$ cat config.mk
export PLATFORM = asap7
export DESIGN_NAME = fetch_ctrl
export DESIGN_NICKNAME = d
export VERILOG_FILES = /design/src/rtl/fetch_ctrl.sv
export SDC_FILE = /design/constraint.sdc
export NUM_CORES = 1
export LEC_CHECK = 0
export BUFFER_PORTS_ARGS = -buffer_cell BUFx4_ASAP7_75t_R
export CAP_MARGIN = 15
export CORE_MARGIN = 1
export CORE_UTILIZATION = 56
export CORNER = BC
export CTS_BUF_LIST = BUFx8_ASAP7_75t_R
export DETAILED_ROUTE_END_ITERATION = 7
export PLACE_DENSITY_LB_ADDON = 0.2
export SETUP_SLACK_MARGIN = 50.0
export SLEW_MARGIN = 10
export SYNTH_ARGS = -nofsm -noshare
export SYNTH_HDL_FRONTEND = slang
export SYNTH_SLANG_ARGS = --single-unit
$ cat constraint.sdc
# times in ps, capacitances in fF
create_clock -name clk -period 240 [get_ports clk]
set_input_delay 48 -clock clk [delete_from_list [all_inputs] [get_ports clk]]
set_output_delay 48 -clock clk [all_outputs]
set_load 10 [all_outputs]
$ cat src/rtl/fetch_ctrl.sv
// fetch_ctrl: PC sequencer with read-latency tracking and a show-ahead
// instruction buffer between the instruction memory and decode.
module fetch_ctrl #(
  parameter logic [31:0] RESET_PC   = 32'h0000_0000,
  parameter int          FIFO_DEPTH = 4,
  parameter int          LATENCY    = 2
) (
  input  logic        clk,
  input  logic        rst_n,
  output logic [29:0] imem_index,
  output logic        imem_en,
  input  logic [31:0] imem_rdata,
  input  logic        imem_rvalid,
  input  logic        redirect_valid,
  input  logic [31:0] redirect_pc,
  input  logic        halt,
  output logic        out_valid,
  input  logic        out_ready,
  output logic [31:0] out_instr,
  output logic [31:0] out_pc,
  output logic        err
);
  localparam int AW = $clog2(FIFO_DEPTH);
  localparam int CW = $clog2(FIFO_DEPTH + LATENCY + 1);

  typedef enum logic [1:0] {
    S_BOOT,
    S_RUN,
    S_HALT
  } state_t;

  state_t        r_state;
  logic [31:0]   r_pc;
  logic          r_issued [LATENCY];
  logic          r_live   [LATENCY];
  logic [31:0]   r_spc    [LATENCY];
  logic [31:0]   r_fpc    [FIFO_DEPTH];
  logic [31:0]   r_finstr [FIFO_DEPTH];
  logic [AW-1:0] r_rd;
  logic [AW-1:0] r_wr;
  logic [CW-1:0] r_cnt;
  logic          r_err;

  logic [CW-1:0] w_inflight;
  logic          w_issue;
  logic          w_enq;
  logic          w_deq;
  logic          w_full;
  logic          w_ovf;
  logic          w_wr;
  logic          w_unused;

  always_comb begin
    w_inflight = '0;
    for (int i = 0; i < LATENCY; i++)
      w_inflight = w_inflight + CW'(r_issued[i]);
  end

  // Squashed slots keep their credit until the response retires.
  assign w_issue = (r_state == S_RUN) && !halt && !redirect_valid &&
                   ((w_inflight + r_cnt) < CW'(FIFO_DEPTH));
  assign w_full  = (r_cnt == CW'(FIFO_DEPTH));
  assign w_deq   = out_valid && out_ready && !redirect_valid;
  assign w_enq   = imem_rvalid && r_issued[LATENCY-1] &&
                   r_live[LATENCY-1] && !redirect_valid;
  assign w_ovf   = w_enq && w_full && !w_deq;
  assign w_wr    = w_enq && !w_ovf;
  assign w_unused = ^redirect_pc[1:0];

  assign imem_en    = w_issue;
  assign imem_index = r_pc[31:2];
  assign out_valid  = (r_cnt != '0);
  assign out_instr  = r_finstr[r_rd];
  assign out_pc     = r_fpc[r_rd];
  assign err        = r_err;

  always_ff @(posedge clk or negedge rst_n) begin
    if (!rst_n) begin
      r_state <= S_BOOT;
      r_pc    <= RESET_PC;
      r_err   <= 1'b0;
      for (int i = 0; i < LATENCY; i++) begin
        r_issued[i] <= 1'b0;
        r_live[i]   <= 1'b0;
        r_spc[i]    <= '0;
      end
    end else begin
      unique case (r_state)
        S_BOOT:  r_state <= halt ? S_HALT : S_RUN;
        S_RUN:   if (halt) r_state <= S_HALT;
        S_HALT:  if (!halt) r_state <= S_RUN;
        default: r_state <= S_BOOT;
      endcase
      if (redirect_valid)
        r_pc <= {redirect_pc[31:2], 2'b00};
      else if (w_issue)
        r_pc <= r_pc + 32'd4;
      if ((imem_rvalid != r_issued[LATENCY-1]) || w_ovf)
        r_err <= 1'b1;
      r_issued[0] <= w_issue;
      r_live[0]   <= w_issue;
      r_spc[0]    <= r_pc;
      for (int i = 1; i < LATENCY; i++) begin
        r_issued[i] <= r_issued[i-1];
        r_live[i]   <= r_live[i-1] && !redirect_valid;
        r_spc[i]    <= r_spc[i-1];
      end
    end
  end

  always_ff @(posedge clk or negedge rst_n) begin
    if (!rst_n) begin
      r_rd  <= '0;
      r_wr  <= '0;
      r_cnt <= '0;
      for (int i = 0; i < FIFO_DEPTH; i++) begin
        r_fpc[i]    <= '0;
        r_finstr[i] <= 32'h0000_0013;
      end
    end else if (redirect_valid) begin
      r_rd  <= '0;
      r_wr  <= '0;
      r_cnt <= '0;
    end else begin
      if (w_wr) begin
        r_fpc[r_wr]    <= r_spc[LATENCY-1];
        r_finstr[r_wr] <= imem_rdata;
        r_wr           <= r_wr + AW'(1);
      end
      if (w_deq)
        r_rd <= r_rd + AW'(1);
      r_cnt <= r_cnt + CW'(w_wr) - CW'(w_deq);
    end
  end

endmodule
==> results of run 1 <==
## sequential cells by signal, summed over array words and instances (netlist names)
| register | count |
|---|---|
| r_state | 2 |
| r_finstr | 128 |
| r_pc | 30 |
| r_cnt | 3 |
| r_issued | 1 |
| r_fpc | 120 |
| r_rd | 2 |
| r_wr | 2 |
| err | 1 |
| r_spc | 60 |
| r_live | 2 |
## through the flow
| step | power, W | worst slack [ps] |
|---|---|---|
| final | 0.006273 | -50.67 |
| after global routing | 0.006418 | -58.99 |
| after global placement | 0.004071 | -0.4323 |
| after floorplan | 0.003543 | -28.34 |
| after detailed placement | 0.004078 | -3.627 |
| after CTS | 0.005868 | -58.15 |
## layer usage
layer	track usage [%]	vias to the layer above	part of all wire (%)
M1	-	6411	-
M2	29.82	10210	32
M3	25.66	1578	51
M4	3.308	178	15
M5	2.633	0	2.6
M6	0	0	0
M7	0	-	0
## what timing repair did
action                                  4_1_cts  5_1_grt
pin swaps                                    37       79
hold endpoints to repair                     43       11
hold buffers                                  8        8
setup buffers                                25       57
resized for setup                           140      434
endpoints found under the setup margin      376      380
gates cloned                                 23       51
## logic make-up after synthesis
family,count (synthesis),synth area share (%)
compound gates,524,21.76
xor+xnor,5,0.3286
fa+ha+maj,2,0.1374
buf+inv,287,6.589
flops,351,54.52
other cells,2,0.03584
simple gates,458,16.63
## synthesized netlist by cell type, types with 2 or more instances
cell type | number | area share (%)
XOR2x2 | 2 | 0.13
AOI21x1 | 91 | 4.3
OR3x4 | 2 | 0.11
OR2x2 | 41 | 1.5
AND5x1 | 2 | 0.096
AND3x1 | 12 | 0.43
OAI21x1 | 32 | 1.5
NAND2x1 | 95 | 3.4
OR3x1 | 19 | 0.68
AO21x1 | 262 | 9.4
BUFx2 | 88 | 2.6
XNOR2x2 | 3 | 0.20
AO221x1 | 8 | 0.48
BUFx3 | 13 | 0.47
OA21x2 | 45 | 1.9
OA211x2 | 65 | 3.1
BUFx4f | 4 | 0.19
DFFASRHQNx1 | 351 | 55
NOR2x1 | 110 | 3.9
INVx1 | 181 | 3.2
AO32x1 | 18 | 0.86
AND2x2 | 161 | 5.8
OR4x1 | 11 | 0.46
## path summary, 6_finish.rpt
path | end | slack, ps | cells past startpoint
worst min register to register | r_spc[23]$_DFF_PN0_ | 29 | 1
max in group asynchronous | r_fpc[23]$_DFFE_PN0P_ | 133 | 4
worst min-delay path | r_finstr[50]$_DFFE_PN0P_ | 4 | 2
worst max register to register | r_pc[28]$_DFFE_PN0P_ | -8 | 11
worst max-delay path | out_instr[21] | -51 | 7
min in group asynchronous | r_finstr[13]$_DFFE_PN0P_ | 9 | 3
## where the power goes
group / switching (W) / total (W) / leakage [nW] / internal, W
Sequential: 0.0000774 / 0.00184 / 41.3 / 0.00176
Clock: 0.000773 / 0.00167 / 7.58 / 0.000902
Combinational: 0.00152 / 0.00276 / 192 / 0.00123
## final cells by class
cell class                 count  area [um^2]
multi-input combinational    997        104.8
clock inverter                20       0.9623
inverter                     181        8.369
timing repair buffer         415        58.63
clock buffer                  47        8.223
fill                        1881        99.38
tap                          154        4.491
tie                          353        15.44
sequential                   351        133.1
## critical path, stage by stage, from the launching register on
cell,delay [ps]
DFFASRHQNx1,42
BUFx6f,20
BUFx12f,17
BUFx12f,15
BUFx12f,16
OA211x2,22
AO21x2,20
BUFx6f,17
==> metrics.txt, run 1 <==
Vias/cell 7.297; final setup fails 73; Synth Warn # 1; GR Overflow Total 0; Crit. Startpoint r_rd[0]$_DFFE_PN0P_; WP data arrival 243 ps; max_cap viols 0; #FFs+latches synth 351; most frequent cells in the layout DFFASRHQNx1, TIEHIx1, AO21x1, INVx1, BUFx6f; CTS H-Tree Depth 2; fin crit period 290.7 ps; hold_ws 3.535 ps; unrepaired setup endpoints after global routing yes; via count 18,370; Final Hold Vio Count 0; DRT iter0 DRCs 474; drt total wl 6137 um; DR DRC count 0; DIE HEIGHT 22.88 um; vias in the first global route 15,750; hold path startpoint imem_rdata[18]; antenna cells 0; fin crit share 121.1%; gr usage total 12.48%; Cells after Synth 1,629; die area 523.3 um^2; Layout Area Growth over Synthesis 36.83%; M4 WL 912 um; relative slew slack 67.53%; DRT antenna net count 0; hold crit path type in2reg; Synth async-reset ratio 100.0%; root buffer cell BUFx8; gpl congestion 0.5525; WL/cell 2.437 um; Post-Place Cell Area 284.1 um^2; Crit Path Class reg2out; clock-pin slew on the worst setup and hold paths 12 ps; layout net count 2,410; Synth Area per Inst 0.1498 um^2; first-pass GRT wire length 8488 um; port buffer count 162; failing checks negative setup slack; CP Max Fanout 15; final core occ 77.07%; leak pwr 240.9 nW; M3 WL 3127 um; starting density of the core 56.32%; worst r2r src r_cnt[0]$_DFF_PN0_; FP Rows 77; Core ar. 433.3 um^2; Final Max Slew Viols 0; num ports 167; worst setup skew after layout 4.740 ps; largest net degree at the start of global routing 65; VDD IR max 0.01032 V; synthesized area 244.1 um^2; share of cells above drive strength 1 39.89%; CTS Buf Count 40; Die W 22.88 um; Detailed Routing Iterations Pass 1 4; Non-Filler Instances 2,518; Worst EP required 192 ps; sequential element share of the synthesized area 54.52%; Synth Flop Type DFFASRHQNx1; wl on M2 1935 um; Worst Max-Slew Pin Slew 103.9 ps; dpl cells 2,279; status complete, but fails checks; worst skew pair latency 65 ps; Max Freq 3440 MHz; post-DP HPWL 3428 um; TritonCTS Sinks 351; fin worst setup slack -50.67 ps; TritonCTS clock tree built; CP Capture Type output port; Pwr Density 18,780 nW/um^2; Bufs on Longest Clock Path 3; Finished Cell Area 334.0 um^2; Worst Setup Start Kind flip-flop; Fin Setup TNS -2764 ps; post-synthesis cell type count 36
(Power assumes the default switching activity.)
==> inputs of run 2 (changes only) <==
--- a/config.mk
+++ b/config.mk
@@ -7,11 +7,11 @@
 export LEC_CHECK = 0
 export BUFFER_PORTS_ARGS = -buffer_cell BUFx4_ASAP7_75t_R
 export CAP_MARGIN = 15
-export CORE_MARGIN = 1
 export CORE_UTILIZATION = 56
 export CORNER = BC
 export CTS_BUF_LIST = BUFx8_ASAP7_75t_R
 export DETAILED_ROUTE_END_ITERATION = 7
+export MAX_ROUTING_LAYER = M5
 export PLACE_DENSITY_LB_ADDON = 0.2
 export SETUP_SLACK_MARGIN = 50.0
 export SLEW_MARGIN = 10
==> metrics.txt, run 2 (synthesis gave the netlist of run 1 again) <==
status complete, but fails checks; failing checks negative setup slack; Fin Setup TNS -3328 ps; Max Freq 3429 MHz; hold crit path type in2reg; num ports 167; final setup fails 160; worst skew pair latency 65 ps; Bufs on Longest Clock Path 3; worst r2r src r_cnt[0]$_DFF_PN0_; FF-to-FF setup slack -14 ps; Pwr Density 18,850 nW/um^2; VDD IR max 0.01026 V; worst reg2reg endpoint r_pc[25]$_DFFE_PN0P_; first-pass GRT wire length 9017 um; hold_ws 3.643 ps; antenna cells 0; CP Cell Sequence BUFx6f > BUFx12f > BUFx12f > NAND2x1 > OA211x2 > AO21x2 > BUFx6f; largest stage delay on the critical path 44 ps; TritonCTS Sinks 351; Worst Max-Slew Pin Slew 136.6 ps; TritonCTS clock tree built; Hold Path Sink r_finstr[77]$_DFFE_PN0P_; gr usage total 17.46%; WP data arrival 244 ps; GR Overflow Total 0; DRT antenna net count 0; Worst Setup Start Kind flip-flop; Critical-path top delay cell DFFASRHQNx1; largest registers r_finstr (128), r_fpc (120), r_spc (60); vias in the first global route 16,360; via count 18,910; DIE HEIGHT 22.88 um; max_cap viols 0; Crit Path Class reg2out; starting density of the core 56.32%; fin worst setup slack -51.62 ps; unrepaired setup endpoints after global routing yes; DRT iter0 DRCs 518; most frequent cells in the layout DFFASRHQNx1, TIEHIx1, AO21x1, BUFx6f, INVx1; leak pwr 254.5 nW; drt total wl 6456 um; worst setup skew after layout 4.519 ps; Die W 22.88 um; gpl congestion 0.6051; relative slew slack 57.32%; FP Rows 77; max reg flops 128; fin crit share 121.5%; Reg with most FFs r_finstr; fin crit period 291.6 ps; CTS H-Tree Depth 2; hold path startpoint imem_rdata[13]; final core occ 79.57%; Final Hold Vio Count 0; layout net count 2,453; DR DRC count 0; CP Max Fanout 7; die area 523.3 um^2; Core ar. 433.3 um^2; Tot Pwr 0.006500 W; Final Max Slew Viols 0; CP Capture Type output port; port buffer count 162; post-DP HPWL 3431 um; Vias/cell 7.370; share of cells above drive strength 1 42.29%; clock-pin slew on the worst setup and hold paths 14 ps; Non-Filler Instances 2,566; largest net degree at the start of global routing 65; Worst EP required 192 ps; Detailed Routing Iterations Pass 1 4; root buffer cell BUFx8; Layout Area Growth over Synthesis 41.28%; WHS Path Cells 2; CTS Buf Count 41; WL/cell 2.516 um; dpl cells 2,280; worst r2r path cells 11
-- run 2: cell types whose count changed in the layout (fill, tap and decap cells not counted), moves of 6 or more --
cell    change
BUFx8       +6
BUFx3      +26
AND2x2     -59
NOR2x2     +16
BUFx4      -14
BUFx6f     +27
INVx2      +11
INVx1      -15
NOR2x1     -16
AND2x4     +59
-- run 2: per-stage QoR --
stage,setup slack (ps),area [um^2]
3_5_place_dp,-4.338,284.6
4_1_cts,-45.02,322.8
2_1_floorplan,-28.34,264.7
3_3_place_gp,-1.388,284.6
6_report,-51.62,344.8
5_1_grt,-56.80,344.8
-- run 2: report_power, final --
group          total, W  switching (W)  internal (W)
Sequential      0.00185      0.0000863       0.00176
Clock           0.00182       0.000801       0.00102
Combinational   0.00283        0.00155       0.00128
-- run 2: per-layer routing --
metal	GRT usage [%]	wire [um]	share of wire, %
M2	31.39	1939	30
M5	2.686	166	2.6
M6	-	0	0
M3	28.25	3353	52
M7	-	0	0
M4	3.337	996	15
-- run 2: worst max-delay path, delay by kind of cell (launching register included) --
kind,cells,cell delay (ps)
AO/OA/AOI/OAI,2,48
AND/OR/NAND/NOR,1,6
flip-flops,1,44
buffers and inverters,4,72
-- run 2: what timing repair did --
action	CTS	global route
hold endpoints to repair	38	11
gates resized for setup	433	272
endpoints found under the setup margin	376	378
hold buffers	3	9
cloned	56	29
pin swaps	52	55
setup buffers	38	78
-- run 2: worst max-delay path by stage --
stage | startpoint | slack (ps) | endpoint
finish | r_rd[0]$_DFFE_PN0P_ | -52 | out_pc[11]
global route | r_rd[0]$_DFFE_PN0P_ | -57 | out_pc[11]
CTS | r_rd[0]$_DFFE_PN0P_ | -45 | out_pc[4]
detailed placement | imem_rvalid | -4 | r_finstr[74]$_DFFE_PN0P_
global placement | imem_rvalid | -1 | r_fpc[22]$_DFFE_PN0P_
floorplan | r_cnt[1]$_DFF_PN0_ | -28 | r_cnt[2]$_DFF_PN0_
-- run 2: area by class of cell --
| class | count | area [um^2] |
|---|---|---|
| fillers | 1736 | 88.52 |
| clock inverters | 20 | 1.050 |
| flip-flops and latches | 351 | 133.1 |
| repair buffers | 456 | 63.90 |
| well taps | 154 | 4.491 |
| clock buffers | 53 | 9.273 |
| tie cells | 353 | 15.44 |
| inverters | 181 | 8.573 |
| multi-input cells | 998 | 109.0 |
==> inputs of run 3 (changes only) <==
--- a/config.mk
+++ b/config.mk
@@ -7,7 +7,7 @@
 export LEC_CHECK = 0
 export BUFFER_PORTS_ARGS = -buffer_cell BUFx4_ASAP7_75t_R
 export CAP_MARGIN = 15
-export CORE_UTILIZATION = 56
+export CORE_UTILIZATION = 55
 export CORNER = BC
 export CTS_BUF_LIST = BUFx8_ASAP7_75t_R
 export DETAILED_ROUTE_END_ITERATION = 7
==> metrics.txt, run 3 (synthesis gave the netlist of run 1 again) <==
antenna cells 0; WP data arrival 239 ps; most frequent cells in the layout DFFASRHQNx1, TIEHIx1, AO21x1, INVx1, BUFx6f; CTS Buf Count 41; Layout Area Growth over Synthesis 38.37%; DIE HEIGHT 23.07 um; Detailed Routing Iterations Pass 1 5; post-DP HPWL 3506 um; register area 133.1 um^2; Core ar. 436.7 um^2; TritonCTS clock tree built; hold_ws 2.598 ps; Max Freq 3490 MHz; CP Cell Sequence BUFx6f > BUFx12f > BUFx12f > NAND2x2 > OA211x2 > AO21x2 > BUFx6f; sequential share of power 29.6%; num ports 167; failing checks negative setup slack; DRT iter0 DRCs 480; unrepaired setup endpoints after global routing yes; M3 GRT Util 27.35%; vias in the first global route 16,510; GR Overflow Total 0; layout net count 2,407; share of cells above drive strength 1 40.48%; DRT antenna net count 0; die area 532.0 um^2; FP Rows 77; dpl cells 2,286; CP Max Fanout 8; worst setup skew after layout 3.574 ps; CTS H-Tree Depth 2; Critical-path top delay cell DFFASRHQNx1; Pwr Density 18,500 nW/um^2; TritonCTS Sinks 351; Worst Setup Start Kind flip-flop; Multi-input gate area 107.9 um^2; largest stage delay on the critical path 42 ps; power share of the combinational group 43.3%; final setup fails 70; gpl congestion 0.6315; Bufs on Longest Clock Path 3; root buffer cell BUFx8; fin crit share 119.4%; Worst EP required 192 ps; port buffer count 162; gr usage total 17.08%; final core occ 77.33%; GR Util M4 3.607%; Pint 0.003874 W; Crit Path Class reg2out; Worst Max-Slew Pin Slew 247.3 ps; worst skew pair latency 65 ps; drt total wl 6192 um; clock-pin slew on the worst setup and hold paths 11 ps; Fin Setup TNS -2760 ps; FILL cells 1,848; relative slew slack 22.71%; Sw Ratio 37.98%; leak pwr 245.0 nW; Final Hold Vio Count 0; hold crit path type in2async; via count 18,310; routing usage on M2 30.85%; WL/cell 2.466 um; VDD IR max 0.01233 V; fin crit period 286.5 ps; Reg with most FFs r_finstr; fin worst setup slack -46.50 ps; DR DRC count 0; status complete, but fails checks; largest registers r_finstr (128), r_fpc (120), r_spc (60); max_cap viols 0; Psw 0.002372 W; CP Capture Type output port; Non-Filler Instances 2,511; Vias/cell 7.292; largest net degree at the start of global routing 80; starting density of the core 55.89%; Final Max Slew Viols 0; first-pass GRT wire length 8934 um; max reg flops 128; GRT busiest layer M2; Die W 23.07 um; part of the power in the clock network 27.0%
## run 3: cell types whose count changed in the layout (fill, tap and decap cells not counted), sizes merged
cell  before  now
BUF      509  463
INV      201  197
AND3      17   14
AND2     163  161
## run 3: per-stage QoR
step | worst slack (ps) | cell area, um^2 | total power [W]
final | -46.50 | 337.7 | 0.006247
after global routing | -56.05 | 337.7 | 0.006393
after CTS | -46.85 | 319.0 | 0.006119
after detailed placement | -1.622 | 284.9 | 0.004085
after global placement | -1.046 | 284.9 | 0.004078
after floorplan | -28.34 | 264.7 | 0.003543
## run 3: repair_timing
action,in CTS,in global routing
cloned,42,19
gates resized for setup,391,258
endpoints found under the hold margin,26,5
setup endpoints to repair,376,378
hold buffers,5,5
setup buffers,36,54
pin swaps,80,62
## run 3: final cells by class
cell class | instances | share of cell area [%]
tap | 154 | 1.330
sequential | 351 | 39.40
timing repair buffer | 415 | 17.55
tie | 353 | 4.572
clock inverter | 16 | 0.2202
clock buffer | 48 | 2.487
multi-input combinational | 993 | 31.96
inverter | 181 | 2.482
## run 3: routing by layer
layer	wire, um	vias up
M3	3182	1588
M1	-	6396
M6	0	0
M5	158	0
M4	946	191
M2	1904	10140
M7	0	-
## run 3: path summary, 6_finish.rpt
| path | startpoint | end | slack [ps] | cells past startpoint |
|---|---|---|---|---|
| max in group asynchronous | rst_n | r_finstr[99]$_DFFE_PN0P_ | 104 | 3 |
| worst max register to register | r_cnt[0]$_DFF_PN0_ | r_cnt[2]$_DFF_PN0_ | -14 | 12 |
| worst max-delay path | r_rd[0]$_DFFE_PN0P_ | out_instr[13] | -47 | 7 |
| worst min-delay path | rst_n | r_spc[50]$_DFF_PN0_ | 3 | 2 |
| min in group clk | imem_rdata[15] | r_finstr[79]$_DFFE_PN0P_ | 3 | 2 |
| worst min register to register | r_spc[43]$_DFF_PN0_ | r_spc[11]$_DFF_PN0_ | 30 | 1 |
## run 3: power groups by stage
stage          registers, W  logic, W  clock network (W)
2_1_floorplan       0.00187   0.00167                  0
5_1_grt             0.00185   0.00278            0.00176
3_3_place_gp        0.00187   0.00221                  0
3_5_place_dp        0.00187   0.00221                  0
4_1_cts             0.00184   0.00259            0.00169
6_report            0.00185   0.00271            0.00169
## run 3: critical path: cells and delay by family (launching register included)
kind            cells  cell delay [ps]
compound gates      2               46
simple gates        1                6
flops               1               42
buf+inv             4               69
